**src/rtl/imm_pkg.sv**
```systemverilog
`default_nettype none
// ============================================================================
// Module   : imm_pkg
// Brief    : Shared immediate-format codes and the stage-1 payload type for
//            the immediate encoder (imm_encode / imm_range_chk).
// Revision : 1.0 - initial release
// ============================================================================
package imm_pkg;

    // ImmSrc format codes; any other code is unsupported
    localparam logic [2:0] IMM_I = 3'b000;
    localparam logic [2:0] IMM_S = 3'b001;
    localparam logic [2:0] IMM_B = 3'b010;
    localparam logic [2:0] IMM_J = 3'b011;
    localparam logic [2:0] IMM_U = 3'b111;

    // Item captured by stage 1: raw operands plus the precomputed error flag
    typedef struct packed {
        logic [31:0] imm;
        logic [2:0]  src;
        logic [31:0] base;
        logic        err;
    } s1_payload_t;

endpackage
`default_nettype wire

```
**src/rtl/imm_encode_if.sv**
```systemverilog
`default_nettype none
// ============================================================================
// Module   : imm_encode_if
// Brief    : Valid/ready bundle for the immediate encoder. The slave modport
//            is the encoder side, the master modport is the producer/consumer.
// Revision : 1.0 - initial release
// ============================================================================
interface imm_encode_if #(
    parameter int CNT_W = 16
) ();
    logic             in_valid;
    logic             in_ready;
    logic [31:0]      ImmOp;
    logic [2:0]       ImmSrc;
    logic [31:0]      BaseInstr;
    logic             out_valid;
    logic             out_ready;
    logic [31:0]      Instr;
    logic             ImmErr;
    logic [CNT_W-1:0] ErrCount;

    modport slave (
        input  in_valid, ImmOp, ImmSrc, BaseInstr, out_ready,
        output in_ready, out_valid, Instr, ImmErr, ErrCount
    );

    modport master (
        output in_valid, ImmOp, ImmSrc, BaseInstr, out_ready,
        input  in_ready, out_valid, Instr, ImmErr, ErrCount
    );
endinterface
`default_nettype wire

```
**src/rtl/imm_range_chk.sv**
```systemverilog
`default_nettype none
// ============================================================================
// Module   : imm_range_chk
// Brief    : Combinational check that an immediate fits the chosen format
//            (sign-extension range and alignment). Unsupported formats are
//            always flagged.
// Revision : 1.0 - initial release
// ============================================================================
module imm_range_chk
    import imm_pkg::*;
(
    input  logic [31:0] imm,
    input  logic [2:0]  src,
    output logic        err
);

    // A field fits when every bit above its sign bit equals the sign bit
    always_comb begin
        err = 1'b1;
        case (src)
            IMM_I, IMM_S: err = !((&imm[31:11]) || (~|imm[31:11]));
            IMM_B:        err = !((&imm[31:12]) || (~|imm[31:12])) || imm[0];
            IMM_J:        err = !((&imm[31:20]) || (~|imm[31:20])) || imm[0];
            IMM_U:        err = |imm[11:0];
            default:      err = 1'b1;
        endcase
    end

endmodule
`default_nettype wire

```
**src/rtl/imm_encode.sv**
```systemverilog
`default_nettype none
// ============================================================================
// Module   : imm_encode
// Brief    : Scatters a 32-bit immediate into the instruction bit positions
//            of the selected format (I/S/B/J/U), flags unencodable values
//            and keeps a saturating error count. Two-stage valid/ready pipe.
// Config   : IMM_ERR_DROP_EN - when defined, erroneous items are consumed in
//            stage 1 and never reach the output; ImmErr is then tied to 0.
// Revision : 1.0 - initial release
// ============================================================================
module imm_encode
    import imm_pkg::*;
#(
    parameter int CNT_W = 16
) (
    input  logic         clk,
    input  logic         rst,
    imm_encode_if.slave  bus
);

    logic              v1;
    logic              v2;
    s1_payload_t       s1;
    logic              in_err;
    logic              accept;
    logic              s2_load;
    logic              s1_adv;
    logic              load2;
    logic [31:0]       packed_instr;
    logic [31:0]       instr_q;
    logic [CNT_W-1:0]  err_cnt;
    logic              unused_imm0;
`ifndef IMM_ERR_DROP_EN
    logic              err_q;
`endif

    imm_range_chk u_range_chk (
        .imm (bus.ImmOp),
        .src (bus.ImmSrc),
        .err (in_err)
    );

    assign s2_load      = !v2 || bus.out_ready;
    assign s1_adv       = v1 && s2_load;
    assign bus.in_ready = !v1 || s2_load;
    assign accept       = bus.in_valid && bus.in_ready;

`ifdef IMM_ERR_DROP_EN
    // Erroneous items leave stage 1 but are not handed to stage 2
    assign load2 = s1_adv && !s1.err;
`else
    assign load2 = s1_adv;
`endif

    // Stage 1: capture operands together with their range-check result
    always_ff @(posedge clk) begin
        if (rst) begin
            v1 <= 1'b0;
            s1 <= '0;
        end else if (accept) begin
            v1       <= 1'b1;
            s1.imm   <= bus.ImmOp;
            s1.src   <= bus.ImmSrc;
            s1.base  <= bus.BaseInstr;
            s1.err   <= in_err;
        end else if (s1_adv) begin
            v1 <= 1'b0;
        end
    end

    // Scatter immediate bits over the base word; bits outside the format's
    // immediate field (and unsupported formats) pass BaseInstr through
    always_comb begin
        packed_instr = s1.base;
        case (s1.src)
            IMM_I: packed_instr[31:20] = s1.imm[11:0];
            IMM_S: begin
                packed_instr[31:25] = s1.imm[11:5];
                packed_instr[11:7]  = s1.imm[4:0];
            end
            IMM_B: begin
                packed_instr[31]    = s1.imm[12];
                packed_instr[7]     = s1.imm[11];
                packed_instr[30:25] = s1.imm[10:5];
                packed_instr[11:8]  = s1.imm[4:1];
            end
            IMM_J: begin
                packed_instr[31]    = s1.imm[20];
                packed_instr[19:12] = s1.imm[19:12];
                packed_instr[20]    = s1.imm[11];
                packed_instr[30:21] = s1.imm[10:1];
            end
            IMM_U: packed_instr[31:12] = s1.imm[31:12];
            default: ;
        endcase
    end

    // Bit 0 is implied zero in B/J and never stored in the instruction
    assign unused_imm0 = s1.imm[0];

    // Stage 2: registered outputs, held while downstream stalls
    always_ff @(posedge clk) begin
        if (rst) begin
            v2      <= 1'b0;
            instr_q <= '0;
`ifndef IMM_ERR_DROP_EN
            err_q   <= 1'b0;
`endif
        end else if (s2_load) begin
            v2 <= load2;
            if (load2) begin
                instr_q <= packed_instr;
`ifndef IMM_ERR_DROP_EN
                err_q   <= s1.err;
`endif
            end
        end
    end

    // Count erroneous items as they leave stage 1, saturating at all-ones
    always_ff @(posedge clk) begin
        if (rst) begin
            err_cnt <= '0;
        end else if (s1_adv && s1.err && !(&err_cnt)) begin
            err_cnt <= err_cnt + {{(CNT_W-1){1'b0}}, 1'b1};
        end
    end

    assign bus.out_valid = v2;
    assign bus.Instr     = instr_q;
    assign bus.ErrCount  = err_cnt;
`ifdef IMM_ERR_DROP_EN
    assign bus.ImmErr    = 1'b0;
`else
    assign bus.ImmErr    = err_q;
`endif

endmodule
`default_nettype wire

```
**src/flat_wrapper.sv**
```systemverilog
// flat-port wrapper written by rule: the top's interface ports become plain ports
module imm_encode_flat import imm_pkg::*;
#(
    parameter int CNT_W = 16
)
  (clk, rst, bus_in_valid, bus_ImmOp, bus_ImmSrc, bus_BaseInstr, bus_out_ready, bus_in_ready, bus_out_valid, bus_Instr, bus_ImmErr, bus_ErrCount);
  imm_encode_if #(.CNT_W(CNT_W)) bus_i ();
  input  logic clk;
  input  logic rst;
  input wire logic [$bits(bus_i.in_valid)-1:0] bus_in_valid;
  input wire logic [$bits(bus_i.ImmOp)-1:0] bus_ImmOp;
  input wire logic [$bits(bus_i.ImmSrc)-1:0] bus_ImmSrc;
  input wire logic [$bits(bus_i.BaseInstr)-1:0] bus_BaseInstr;
  input wire logic [$bits(bus_i.out_ready)-1:0] bus_out_ready;
  output wire logic [$bits(bus_i.in_ready)-1:0] bus_in_ready;
  output wire logic [$bits(bus_i.out_valid)-1:0] bus_out_valid;
  output wire logic [$bits(bus_i.Instr)-1:0] bus_Instr;
  output wire logic [$bits(bus_i.ImmErr)-1:0] bus_ImmErr;
  output wire logic [$bits(bus_i.ErrCount)-1:0] bus_ErrCount;
  assign bus_i.in_valid = bus_in_valid;
  assign bus_i.ImmOp = bus_ImmOp;
  assign bus_i.ImmSrc = bus_ImmSrc;
  assign bus_i.BaseInstr = bus_BaseInstr;
  assign bus_i.out_ready = bus_out_ready;
  assign bus_in_ready = bus_i.in_ready;
  assign bus_out_valid = bus_i.out_valid;
  assign bus_Instr = bus_i.Instr;
  assign bus_ImmErr = bus_i.ImmErr;
  assign bus_ErrCount = bus_i.ErrCount;
  imm_encode #(.CNT_W(CNT_W)) u_core (.clk(clk), .rst(rst), .bus(bus_i));
endmodule
```
**config.mk**
```make
export PLATFORM = ihp-sg13g2
export DESIGN_NAME = imm_encode_flat
export DESIGN_NICKNAME = d
export VERILOG_FILES = /design/src/rtl/imm_pkg.sv /design/src/rtl/imm_encode_if.sv /design/src/rtl/imm_range_chk.sv /design/src/rtl/imm_encode.sv /design/src/flat_wrapper.sv
export SDC_FILE = /design/constraint.sdc
export NUM_CORES = 1
export LEC_CHECK = 0
export ABC_AREA = 1
export BUFFER_PORTS_ARGS = -buffer_cell sg13g2_buf_4
export CORE_ASPECT_RATIO = 0.75
export CORE_MARGIN = 17
export CORE_UTILIZATION = 51
export CTS_BUF_LIST = sg13g2_buf_8
export CTS_CLUSTER_DIAMETER = 40
export CTS_CLUSTER_SIZE = 6
export DETAILED_ROUTE_END_ITERATION = 8
export GPL_TIMING_DRIVEN = 0
export PLACE_DENSITY = 0.84
export SLEW_MARGIN = 10
export SYNTH_ARGS = -nofsm -noshare
export SYNTH_HDL_FRONTEND = slang
export SYNTH_SLANG_ARGS = --single-unit
```
**constraint.sdc**
```tcl
create_clock -name clk -period 1.53 [get_ports clk]
set_input_delay 0.459 -clock clk [delete_from_list [all_inputs] [get_ports clk]]
set_output_delay 0.459 -clock clk [all_outputs]
set_load 0.005 [all_outputs]
```
# Word level (Yosys, flattened, before mapping)
# Cells that the tools add are included.
dict set report op_classes {
  n_reduce_logical 35
  muxes 7
  eq_ne 8
  n_addsub 1
}
# cell count
set op_table {}
lappend op_table {{one-hot mux 7 bit (4 select lines)} 1}
lappend op_table {{OR reduction 12 bit} 2}
lappend op_table {{AND reduction 21 bit} 1}
lappend op_table {{OR reduction 21 bit} 1}
lappend op_table {{AND reduction 20 bit} 1}
lappend op_table {{OR reduction 20 bit} 1}
lappend op_table {{adder 16 x 1 -> 16 bit, second input constant} 1}
lappend op_table {{AND reduction 16 bit} 1}
lappend op_table {{one-hot mux 5 bit (3 select lines)} 1}
lappend op_table {{equality test 3 x 2 -> 1 bit, second input constant} 4}
lappend op_table {{AND reduction 12 bit} 1}
lappend op_table {{one-hot mux 5 bit (2 select lines)} 1}
lappend op_table {{zero test 1 bit} 9}
lappend op_table {{2-to-1 mux 8 bit} 1}
lappend op_table {{logical OR 1 bit} 7}
lappend op_table {{equality test 3 x 1 -> 1 bit, second input constant} 2}
lappend op_table {{equality test 3 bit, second input constant} 2}
lappend op_table {{zero test 3 bit} 2}
lappend op_table {{OR reduction 2 bit} 3}
lappend op_table {{logical AND 1 bit} 4}
lappend op_table {{one-hot mux 1 bit (4 select lines)} 1}
lappend op_table {{2-to-1 mux 1 bit} 2}
lappend op_table {{AND reduction 2 bit} 1}
lappend op_table {{nonzero test 2 bit} 1}
dict set report word_totals {
  ff_bits 119
  word_cells 60
  inputBits 71
  output_inout_bits 51
}

# Logic depth before layout (Yosys ltp)
# Gate-level depths: netlist of the first run.
dict set report logic_depth {
  depth_word 6
  mapped_depth 12
  depth_no_buf 11
}

# Hierarchy
# Synthesis of the first run repeated with hierarchy kept, for this count alone.
dict set report hier_totals {
  hier_cells 671
  hier_area_um2 10554.1
}
# module cells_per_inst area_each_um2 n_inst seq_area_each_um2
set by_module_without_submodules {}
lappend by_module_without_submodules {imm_encode 609 9973.5 1 5829.7}
lappend by_module_without_submodules {imm_range_chk 62 580.6 1 0.0}

# Worst setup path before layout of the first run
# OpenSTA, ideal clock, no wires.
dict set report synth_timing {
  path_type {reg-to-reg}
  start {reg u_core.err_cnt[1], in the netlist u_core.bus.ErrCount[1]}
  end {reg u_core.err_cnt[10], in the netlist u_core.bus.ErrCount[10]}
  synth_period_minus_slack_ns 1.655
  path_slack_ns -0.125
  setup_ns 0.126
  arrival_ns 1.529
  t_required_ns 1.404
  stages_incl_launch_ff 12
  path_buffers 1
  cell_sequence {dfrbpq_1 > nand2_2 > nor3_2 > nand4_1 > nor3_2 > nand4_1 > nor3_2 > nand3_1 > buf_4 > nand2_2 > nand2_1 > a21oi_1}
}
dict set report synth_between {
  elab_chain_cells 3
  word_cells_on_any_way 4
  classes_between {add/sub (1); reduce/logical (3)}
}
# item line
set synth_rtl {}
lappend synth_rtl {{start: declaration} imm_encode.sv:31} ;# logic [CNT_W-1:0] err_cnt;
lappend synth_rtl {{start signal: assignment} imm_encode.sv:125} ;# err_cnt <= err_cnt + {{(CNT_W-1){1'b0}}, 1'b1};
lappend synth_rtl {{branches (longest 3 deep; another with adder 16 x 1 -> 16 bit)} -}
# Several ways; the timed one is not identified.
# A chain may end at the register's enable or synchronous reset.

# Worst setup path in the final report of the first run
dict set report layout_timing {
  start {reg u_core.err_cnt[3], in the netlist u_core.bus.ErrCount[3]}
  end {reg u_core.err_cnt[6], in the netlist u_core.bus.ErrCount[6]}
}
# Same word-level chain as after synthesis.

==> results.ini, run 1 <==
[worst_setup_path]
rrSetupSlack_ps = -230
rr_worst_depth = 15
path_max_fanout = 8
r2r-start = u_core.bus.ErrCount[3]
critPathLaunchType = flop
worstPathArrival_ps = 1940
path_class = reg -> reg
cp-end-kind = flop
startpoint = u_core.bus.ErrCount[3]
worstPathRequired_ps = 1710
regToRegEndpoint = u_core.bus.ErrCount[6]

[clock_tree]
cts_tree = built
clk_pin_slew_ps = 30
clk_path_buf_depth = 3
cts_root_buf = buf_8
cts_sinks = 119
cts_buffers = 49
cts_max_level = 5
clock_latency_ps = 300

[detailed_routing]
drt_wl_total_um = 31500
drtIter0Drc = 538
wl_per_cell_um = 30.6
wl_metal4_um = 3700
final_antenna_net_count = 0
wl_metal2_um = 14500
drt_pass1_iterations = 4
metal3RoutedLength_um = 13200
viasPerCell = 6.15
vias = 6337
drcViolationCount = 0

[yosys]
synthFlopType = dfrbpq_1
synth.ff_latch_count = 119
syn-cell-area_um2 = 10300
synth.area.mux_share_pct = 0
synthSimpleGateAreaFrac_pct = 11.3
yosysTopAreaCell = dfrbpq_1
syn_inst = 641
ys_types = 28
synth-compound-area-share_pct = 22.4
ys_warn_count = 1
synth_comb_area_leader = compound AO/OA/AOI/OAI gates
synth_area_leaders = dfrbpq_1 (57%), a21oi_1 (11%), o21ai_1 (9.5%), inv_1 (4.5%), nand2_1 (3.3%)
yosysSeqAreaShare_pct = 56.8
avgSynthCellArea_um2 = 16.0
synthXorXnorAreaFrac_pct = 1.56
synth_top_area_share_pct = 56.8

[power]
p_leak_nw = 429
peakVddDrop_uv = 8800
powerDensity_nw_per_um2 = 583

[run_status]
status = finished with violations
violations = fanout limit, setup timing

[sta]
slew_viol_final = 0
max_freq_mhz = 567
clock-skew-final_ps = 9.64
setup_violations = 30
slew_headroom_pct = 89.2
rsz0062_at_grt = true
hold_viol = 0
min_period_over_period_pct = 115
setup_slack_ps = -233
worst_pin_slew_ps = 271
drv_fanout = 1
period_minus_slack_ps = 1760

[place]
dp_hpwl_um = 19500
dp_cells = 920
place.gp.congestion = 0.538
io_buffers = 120

[floorplan]
tap_cells = 0
die_w_um = 198
num_rows = 32
io_pins = 122
core-area_um2 = 19700
initial_core_util_pct = 52.0
dieArea_um2 = 31000
die_h_um = 157

[global_route]
grt_pass1_vias = 6108
grt_antenna_before_repair = 0
grt_pass1_wl_um = 44300
gr-usage-all-layers_pct = 12.9
gr-total-overflow = 0
grt_max_degree = 17

[finish]
drive_gt1_share_pct = 23.1
syn_to_final_growth_pct = 46.0
final_cells = 1030
nets = 1094
fin_util_pct = 75.9
antennaDiodeCount = 0

[worst_hold_path]
hold_path.class = reg -> reg
hold_depth = 2
min_to = u_core.s1[30]
worstHoldStart = u_core.s1[30]

[flow_run]
drv_cap = 0

## layout by cell type, fill, tap and decap left out, types with 18 or more instances in the layout
| master | instances |
|---|---|
| buf_4 | 122 |
| a21oi_1 | 122 |
| nor2_1 | 24 |
| o21ai_1 | 107 |
| nand2_1 | 37 |
| tiehi | 119 |
| buf_8 | 52 |
| nand3_1 | 18 |
| buf_1 | 109 |
| dfrbpq_1 | 115 |
| inv_1 | 91 |
## critical path: stages, from the launching register on
cell	delay, ps
dfrbpq_2	210
inv_2	50
nor3_2	140
nand4_1	150
buf_1	110
nor3_2	90
nand4_1	100
buf_2	120
nor3_2	110
nand3_1	110
buf_4	110
buf_8	90
buf_16	80
nand3_1	40
nand2_1	70
nor2_1	70
## repair_timing
action                                 4_1_cts  5_1_grt
hold buffers                                 0        0
pin swaps                                   18       22
gates resized for setup                     27       28
setup endpoints to repair                   33       84
endpoints found under the hold margin        0        0
setup buffers                               78        7
## final cells by class
class / count / area, µm²
tie: 119 / 864
clock buffer: 49 / 1160
timing repair buffer: 213 / 2560
multi-input combinational: 394 / 3710
buffer: 40 / 316
sequential: 119 / 5840
inverter: 87 / 494
clock inverter: 9 / 49.0
fill: 783 / 4760
## sequential cells by signal, summed over array words and instances, names as in the netlist
name                  cells
u_core.bus.ErrCount      16
u_core.packed_instr       7
u_core.bus.ImmErr         1
u_core.bus.out_valid      1
u_core.v1                 1
u_core.bus.Instr         32
u_core.s1                61
## kinds of logic (layout without fill, tap and decap cells)
| family | Yosys count | after routing |
|---|---|---|
| flops | 119 | 119 |
| compound gates | 248 | 248 |
| simple gates | 135 | 135 |
| xor+xnor | 11 | 11 |
| other cells | 1 | 119 |
| buf+inv | 127 | 398 |
## report_power, final
group	total, mW	switching (mW)	internal, mW
clock	3.53	1.17	2.36
sequential	4.53	0.0870	4.44
combinational	0.681	0.401	0.280
total	8.74	1.66	7.08
## synthesized netlist by cell type, drive strengths merged, types with 6 or more instances
master / n
a21oi: 126
nand3: 18
xnor2: 11
a22oi: 8
nand4: 7
o21ai: 107
a221oi: 7
buf: 40
inv: 87
nor3: 7
nor2: 41
dfrbpq: 119
nand2: 49
nor4: 6
## how the worst max path moves through the flow
stage,to,cells past startpoint
after floorplan,u_core.bus.ErrCount[10],11
after global placement,u_core.bus.ErrCount[11],11
after detailed placement,u_core.bus.ErrCount[8],13
after CTS,u_core.bus.ErrCount[8],14
after global routing,u_core.bus.ErrCount[9],15
final,u_core.bus.ErrCount[6],15
## metal layers
layer   track usage (%)  vias to the layer above  part of all wire, %
Metal3             19.5                      498                   42
Metal4             1.04                       18                   12
Metal2             32.8                     2905                   46
Metal5                0                        -                 0.39
Metal1                -                     2916                    -
## stage by stage
step | hold WS (ps) | cell area (µm²) | setup slack (ps) | power [mW] | setup TNS (ps)
after floorplan | 266 | 11100 | -92.5 | 4.80 | -1260
after global placement | 276 | 12900 | -370 | 5.10 | -11130
after detailed placement | 282 | 13200 | -659 | 5.15 | -28930
after CTS | 289 | 15000 | -206 | 8.60 | -2700
after global routing | 297 | 15000 | -325 | 8.95 | -5580
final | 289 | 15000 | -233 | 8.74 | -3530
No activity file was read; power rests on OpenSTA's default activity.
==> run 2: changes to the inputs <==
--- a/config.mk
+++ b/config.mk
@@ -5,7 +5,6 @@
 export SDC_FILE = /design/constraint.sdc
 export NUM_CORES = 1
 export LEC_CHECK = 0
-export ABC_AREA = 1
 export BUFFER_PORTS_ARGS = -buffer_cell sg13g2_buf_4
 export CORE_ASPECT_RATIO = 0.75
 export CORE_MARGIN = 17
@@ -14,7 +13,7 @@
 export CTS_CLUSTER_DIAMETER = 40
 export CTS_CLUSTER_SIZE = 6
 export DETAILED_ROUTE_END_ITERATION = 8
-export GPL_TIMING_DRIVEN = 0
+export GPL_TIMING_DRIVEN = 1
 export PLACE_DENSITY = 0.84
 export SLEW_MARGIN = 10
 export SYNTH_ARGS = -nofsm -noshare
==> results.ini, run 2 <==
[yosys]
synth_area_leaders = dfrbpq_1 (55%), nand2_1 (13%), a21oi_1 (7.8%), mux2_1 (5.5%), nor2_1 (3.3%)
synth_top_area_share_pct = 55.2  ; -1.6 points
yosysTopAreaCell = dfrbpq_1
yosysSeqAreaShare_pct = 55.2  ; -1.6 points
ys_types = 29  ; +3.6%
syn_inst = 644  ; +0.47%
synth_comb_area_leader = simple AND/OR/NAND/NOR gates
yosysMostFrequentCell = nand2_1
synthFlopType = dfrbpq_1
synth-compound-area-share_pct = 10.4  ; -12 points
syn-cell-area_um2 = 10600  ; +2.9%
synthSimpleGateAreaFrac_pct = 23.7  ; +12 points
synthXorXnorAreaFrac_pct = 0.962  ; -0.59 points
synth_common_cells = nand2_1 (182), dfrbpq_1 (119), a21oi_1 (91)
ys_warn_count = 1  ; unchanged
synth.ff_latch_count = 119  ; unchanged
avgSynthCellArea_um2 = 16.4  ; +2.4%
synth.area.mux_share_pct = 5.50  ; +5.5 points

[sta]
min_period_over_period_pct = 92.1  ; -23 points
period_minus_slack_ps = 1410  ; -354 ps
slew_headroom_pct = 82.8  ; -6.4 points
slew_viol_final = 0  ; unchanged
worst_pin_slew_ps = 432  ; +161 ps
max_freq_mhz = 709  ; +25%
hold_slack_ps = 290  ; +0.876 ps
hold_viol = 0  ; unchanged
fin_tns_setup_ps = 0  ; +3530 ps
rsz0062_at_grt = false
clock-skew-final_ps = 11.4  ; +1.74 ps
drv_fanout = 1  ; unchanged
setup_violations = 0  ; -100%

[floorplan]
dieArea_um2 = 31800  ; +2.3%
die_w_um = 200  ; +1.2%
num_rows = 32  ; unchanged
core-area_um2 = 20000  ; +1.5%
tap_cells = 0  ; unchanged
initial_core_util_pct = 52.7  ; +0.74 points
die_h_um = 159  ; +1.1%
io_pins = 122  ; unchanged

[finish]
fin_area_um2 = 14700  ; -2.1%
fin_util_pct = 73.3  ; -2.6 points
syn_to_final_growth_pct = 38.9
final_common_cell = nand2_1
drive_gt1_share_pct = 20.1  ; -3.0 points
largest-register = u_core.s1
largest_reg_flops = 61  ; unchanged
layout_common_cells = nand2_1 (182), buf_4 (125), dfrbpq_1 (119), tiehi (119), a21oi_1 (91)
nets = 1029  ; -5.9%
antennaDiodeCount = 0  ; unchanged

[clock_tree]
cts_buffers = 49  ; unchanged
cts_root_buf = buf_8
cts_max_level = 5  ; unchanged
clk_path_buf_depth = 3  ; unchanged
cts_tree = built
clock_latency_ps = 300  ; about the same
postCtsSetupBuffers = 0  ; -100%
clk_pin_slew_ps = 20  ; about the same
postCtsHoldBufs = 0  ; unchanged
postCtsResizedCells = 0  ; -100%
cts_sinks = 119  ; unchanged

[flow_run]
drv_cap = 0  ; unchanged

[power]
peakVddDrop_uv = 9620  ; +9.4%
p_leak_nw = 445  ; +3.8%
powerDensity_nw_per_um2 = 576  ; -1.3%

[run_status]
violations = fanout limit
status = finished with violations

[worst_setup_path]
crit_end = u_core.bus.ErrCount[12]
critPathLaunchType = flop
startpoint = u_core.bus.ErrCount[1]
rrSetupSlack_ps = 120  ; +350 ps
worstPathArrival_ps = 1580  ; -360 ps
path_class = reg -> reg
regToRegEndpoint = u_core.bus.ErrCount[12]
cp-end-kind = flop
r2r-start = u_core.bus.ErrCount[1]
path_max_fanout = 6  ; -2
worstPathRequired_ps = 1710  ; about the same
rr_worst_depth = 5  ; -10

[detailed_routing]
final_antenna_net_count = 0  ; unchanged
drt_pass1_iterations = 4  ; unchanged
drtIter0Drc = 251  ; -53%
wl_per_cell_um = 23.7  ; -22%
drcViolationCount = 0  ; unchanged
viasPerCell = 5.49  ; -11%
drt_wl_total_um = 22900  ; -27%
vias = 5294  ; -16%

[global_route]
grt_pass1_vias = 5492  ; -10%
grt_max_degree = 17  ; unchanged
gr-total-overflow = 0  ; unchanged
gr-usage-all-layers_pct = 9.89  ; -3.0 points
grt_pass1_wl_um = 36600  ; -17%
grt_antenna_before_repair = 0  ; unchanged

[worst_hold_path]
hold_path.class = reg -> reg

[place]
io_buffers = 121  ; +0.83%
place_area_um2 = 13500  ; +2.3%
place.gp.congestion = 0.519  ; -3.6%
dp_hpwl_um = 18100  ; -7.1%

[run 2: cell type report]
| class | instances | area, µm² |
|---|---|---|
| sequential | 119 | 5830 |
| multi-input combinational | 462 | 4280 |
| clock buffer | 49 | 1160 |
| inverter | 15 | 81.6 |
| timing repair buffer | 192 | 2420 |
| fill | 876 | 5350 |
| tie | 119 | 864 |
| clock inverter | 9 | 49.0 |
[run 2: cells by family (layout without fill, tap and decap cells)]
| logic type | count (synthesis) | count (layout) |
|---|---|---|
| other cells | 1 | 119 |
| flops | 119 | 119 |
| compound gates | 113 | 113 |
| simple gates | 310 | 310 |
| xor+xnor | 7 | 7 |
| mux | 32 | 32 |
| buf+inv | 62 | 265 |
[run 2: stage by stage]
stage | instances | power, mW | setup WS, ps
2_1_floorplan | 762 | 4.72 | 194
3_3_place_gp | 907 | 4.99 | 86.7
3_5_place_dp | 907 | 5.01 | 37.2
4_1_cts | 965 | 8.45 | 117
5_1_grt | 965 | 8.71 | 5.36
6_report | 965 | 8.45 | 120
[run 2: how the worst min path moves through the flow]
stage                           start                endpoint  slack (ps)  cells past startpoint
5_1_grt              bus_BaseInstr[2]  u_core.packed_instr[2]         300                      3
3_5_place_dp   u_core.packed_instr[5]     u_core.bus.Instr[5]         290                      2
6_report       u_core.packed_instr[5]     u_core.bus.Instr[5]         290                      2
3_3_place_gp   u_core.packed_instr[1]     u_core.bus.Instr[1]         280                      2
2_1_floorplan  u_core.packed_instr[0]     u_core.bus.Instr[0]         270                      2
4_1_cts        u_core.packed_instr[5]     u_core.bus.Instr[5]         290                      2
[run 2: metal layers]
metal	share of wire (%)	track usage (%)	wire length (µm)	up-vias
Metal1	-	-	-	2793
Metal2	54	24.6	12300	2384
Metal3	43	15.5	9870	117
Metal4	3.2	0.260	722	0
Metal5	0	0	0	-
[run 2: report_power, final]
part	switching, mW	internal (mW)
clock	1.10	2.35
combinational	0.279	0.271
sequential	0.0574	4.38
[run 2: worst max-delay path, stage by stage, from the launching register on]
cell      delay (ps)
dfrbpq_1         220
nand4_1          220
or2_1            230
nor4_2           250
nand4_1          200
mux2_1           180
==> run 3: changes to the inputs <==
--- a/config.mk
+++ b/config.mk
@@ -15,6 +15,7 @@
 export DETAILED_ROUTE_END_ITERATION = 8
 export GPL_TIMING_DRIVEN = 1
 export PLACE_DENSITY = 0.84
+export REMOVE_ABC_BUFFERS = 1
 export SLEW_MARGIN = 10
 export SYNTH_ARGS = -nofsm -noshare
 export SYNTH_HDL_FRONTEND = slang
==> results.ini, run 3 (same netlist as run 2, synthesis figures left out) <==
[clock_tree]
cts_sinks = 119  ; unchanged
clk_pin_slew_ps = 20  ; about the same
cts_tree = built
cts_buffers = 49  ; unchanged
cts_root_buf = buf_8
clock_latency_ps = 300  ; about the same
postCtsResizedCells = 0  ; unchanged
cts_max_level = 5  ; unchanged
postCtsHoldBufs = 0  ; unchanged
clk_path_buf_depth = 3  ; unchanged
postCtsSetupBuffers = 0  ; unchanged

[detailed_routing]
metal3RoutedLength_um = 9770  ; -1.0%
drt_wl_total_um = 23600  ; +3.1%
wl_metal4_um = 672  ; -6.9%
drtIter0Drc = 328  ; +31%
drcViolationCount = 0  ; unchanged
wl_metal2_um = 13100  ; +6.7%
viasPerCell = 5.55  ; +1.2%
final_antenna_net_count = 0  ; unchanged
drt_pass1_iterations = 5  ; +1
vias = 5399  ; +2.0%
wl_per_cell_um = 24.3  ; +2.4%

[power]
p_leak_nw = 440  ; -1.1%
peakVddDrop_uv = 8490  ; -12%
powerDensity_nw_per_um2 = 576  ; about the same

[global_route]
grt_pass1_wl_um = 37400  ; +2.2%
gr-usage-all-layers_pct = 10.0  ; +0.13 points
grt_pass1_vias = 5510  ; +0.33%
gr-total-overflow = 0  ; unchanged
grt_max_degree = 17  ; unchanged
grt_antenna_before_repair = 0  ; unchanged

[place]
place.gp.congestion = 0.525  ; +1.1%
io_buffers = 121  ; unchanged
place_area_um2 = 13500  ; about the same
dp_hpwl_um = 18500  ; +2.2%

[finish]
fillerInstances = 904  ; +3.2%
layout_common_cells = nand2_1 (182), buf_4 (123), dfrbpq_1 (119), tiehi (119), a21oi_1 (91)
nets = 1036  ; +0.68%
fin_area_um2 = 14700  ; +0.22%
drive_gt1_share_pct = 19.5  ; -0.56 points
largest_reg_flops = 61  ; unchanged
syn_to_final_growth_pct = 39.2
largest-register = u_core.s1
antennaDiodeCount = 0  ; unchanged
multiInputGateArea_um2 = 4280  ; unchanged
seq_area_um2 = 5830  ; unchanged
final_common_cell = nand2_1

[sta]
min_period_over_period_pct = 90.8  ; -1.4 points
period_minus_slack_ps = 1390  ; -20.8 ps
fin_tns_setup_ps = 0  ; unchanged
rsz0062_at_grt = false
setup_violations = 0  ; unchanged
slew_headroom_pct = 86.9  ; +4.1 points
hold_slack_ps = 293  ; +3.12 ps
worst_pin_slew_ps = 329  ; -103 ps
drv_fanout = 1  ; unchanged
hold_viol = 0  ; unchanged
max_freq_mhz = 720  ; +1.5%
slew_viol_final = 0  ; unchanged
clock-skew-final_ps = 7.67  ; -3.71 ps

[floorplan]
initial_core_util_pct = 52.7  ; unchanged
io_pins = 122  ; unchanged
die_h_um = 159  ; unchanged
num_rows = 32  ; unchanged
core-area_um2 = 20000  ; unchanged
tap_cells = 0  ; unchanged
dieArea_um2 = 31800  ; unchanged
die_w_um = 200  ; unchanged

[worst_hold_path]
hold_path.class = reg -> reg
hold_depth = 2  ; unchanged

[worst_setup_path]
path_max_fanout = 7  ; +1
cp-end-kind = flop
path_class = reg -> reg
critPathLaunchType = flop
rr_worst_depth = 5  ; unchanged
worstPathArrival_ps = 1560  ; -20 ps
worstPathRequired_ps = 1710  ; about the same

[run_status]
violations = fanout limit
status = finished with violations

[flow_run]
drv_cap = 0  ; unchanged

[run 3: cell types whose count changed in the layout (fill, tap and decap cells not counted)]
cell	before	now
buf_1	50	61
buf_2	11	9
buf_4	125	123
[run 3: cell type report]
class,count,share of cell area [%]
clock inverter,9,0.333
timing repair buffer,199,16.7
tie,119,5.87
multi-input combinational,462,29.1
inverter,15,0.555
sequential,119,39.6
clock buffer,49,7.86
[run 3: path summary, 6_finish.rpt]
| check | end | start | slack (ps) |
|---|---|---|---|
| hold reg to reg | u_core.s1[65] | u_core.s1[65] | 290 |
| setup reg to reg | u_core.bus.ErrCount[12] | u_core.bus.ErrCount[0] | 140 |
| setup / recovery | u_core.bus.ErrCount[12] | u_core.bus.ErrCount[0] | 140 |
| hold / removal | u_core.s1[65] | u_core.s1[65] | 290 |
[run 3: layer usage]
metal / track usage [%] / vias to the layer above / share of wire [%]
Metal2: 26.2 / 2438 / 56
Metal3: 14.9 / 142 / 41
Metal5: 0 / - / 0.14
Metal4: 0 / 4 / 2.8
Metal1: - / 2815 / -
[run 3: where the power goes]
part / internal, mW / switching (mW) / total (mW)
Clock: 2.35 / 1.12 / 3.47
Sequential: 4.38 / 0.0580 / 4.44
Combinational: 0.267 / 0.287 / 0.554
Total: 7.01 / 1.46 / 8.47
[run 3: through the flow]
step | total power, mW | setup slack [ps] | instances | util, %
after floorplan | 4.68 | -388 | 715 | -
after global placement | 4.99 | 66.5 | 912 | 67.3
after detailed placement | 5.01 | 0.0230 | 913 | 67.3
after CTS | 8.47 | 71.2 | 971 | 73.3
after global routing | 8.70 | 44.5 | 972 | 73.4
final | 8.47 | 141 | 972 | 73.4
[run 3: critical path: stages (launching register included)]
cell      delay [ps]
dfrbpq_1         260
nand4_1          180
or2_1            180
nor4_2           300
nand4_1          190
mux2_1           160
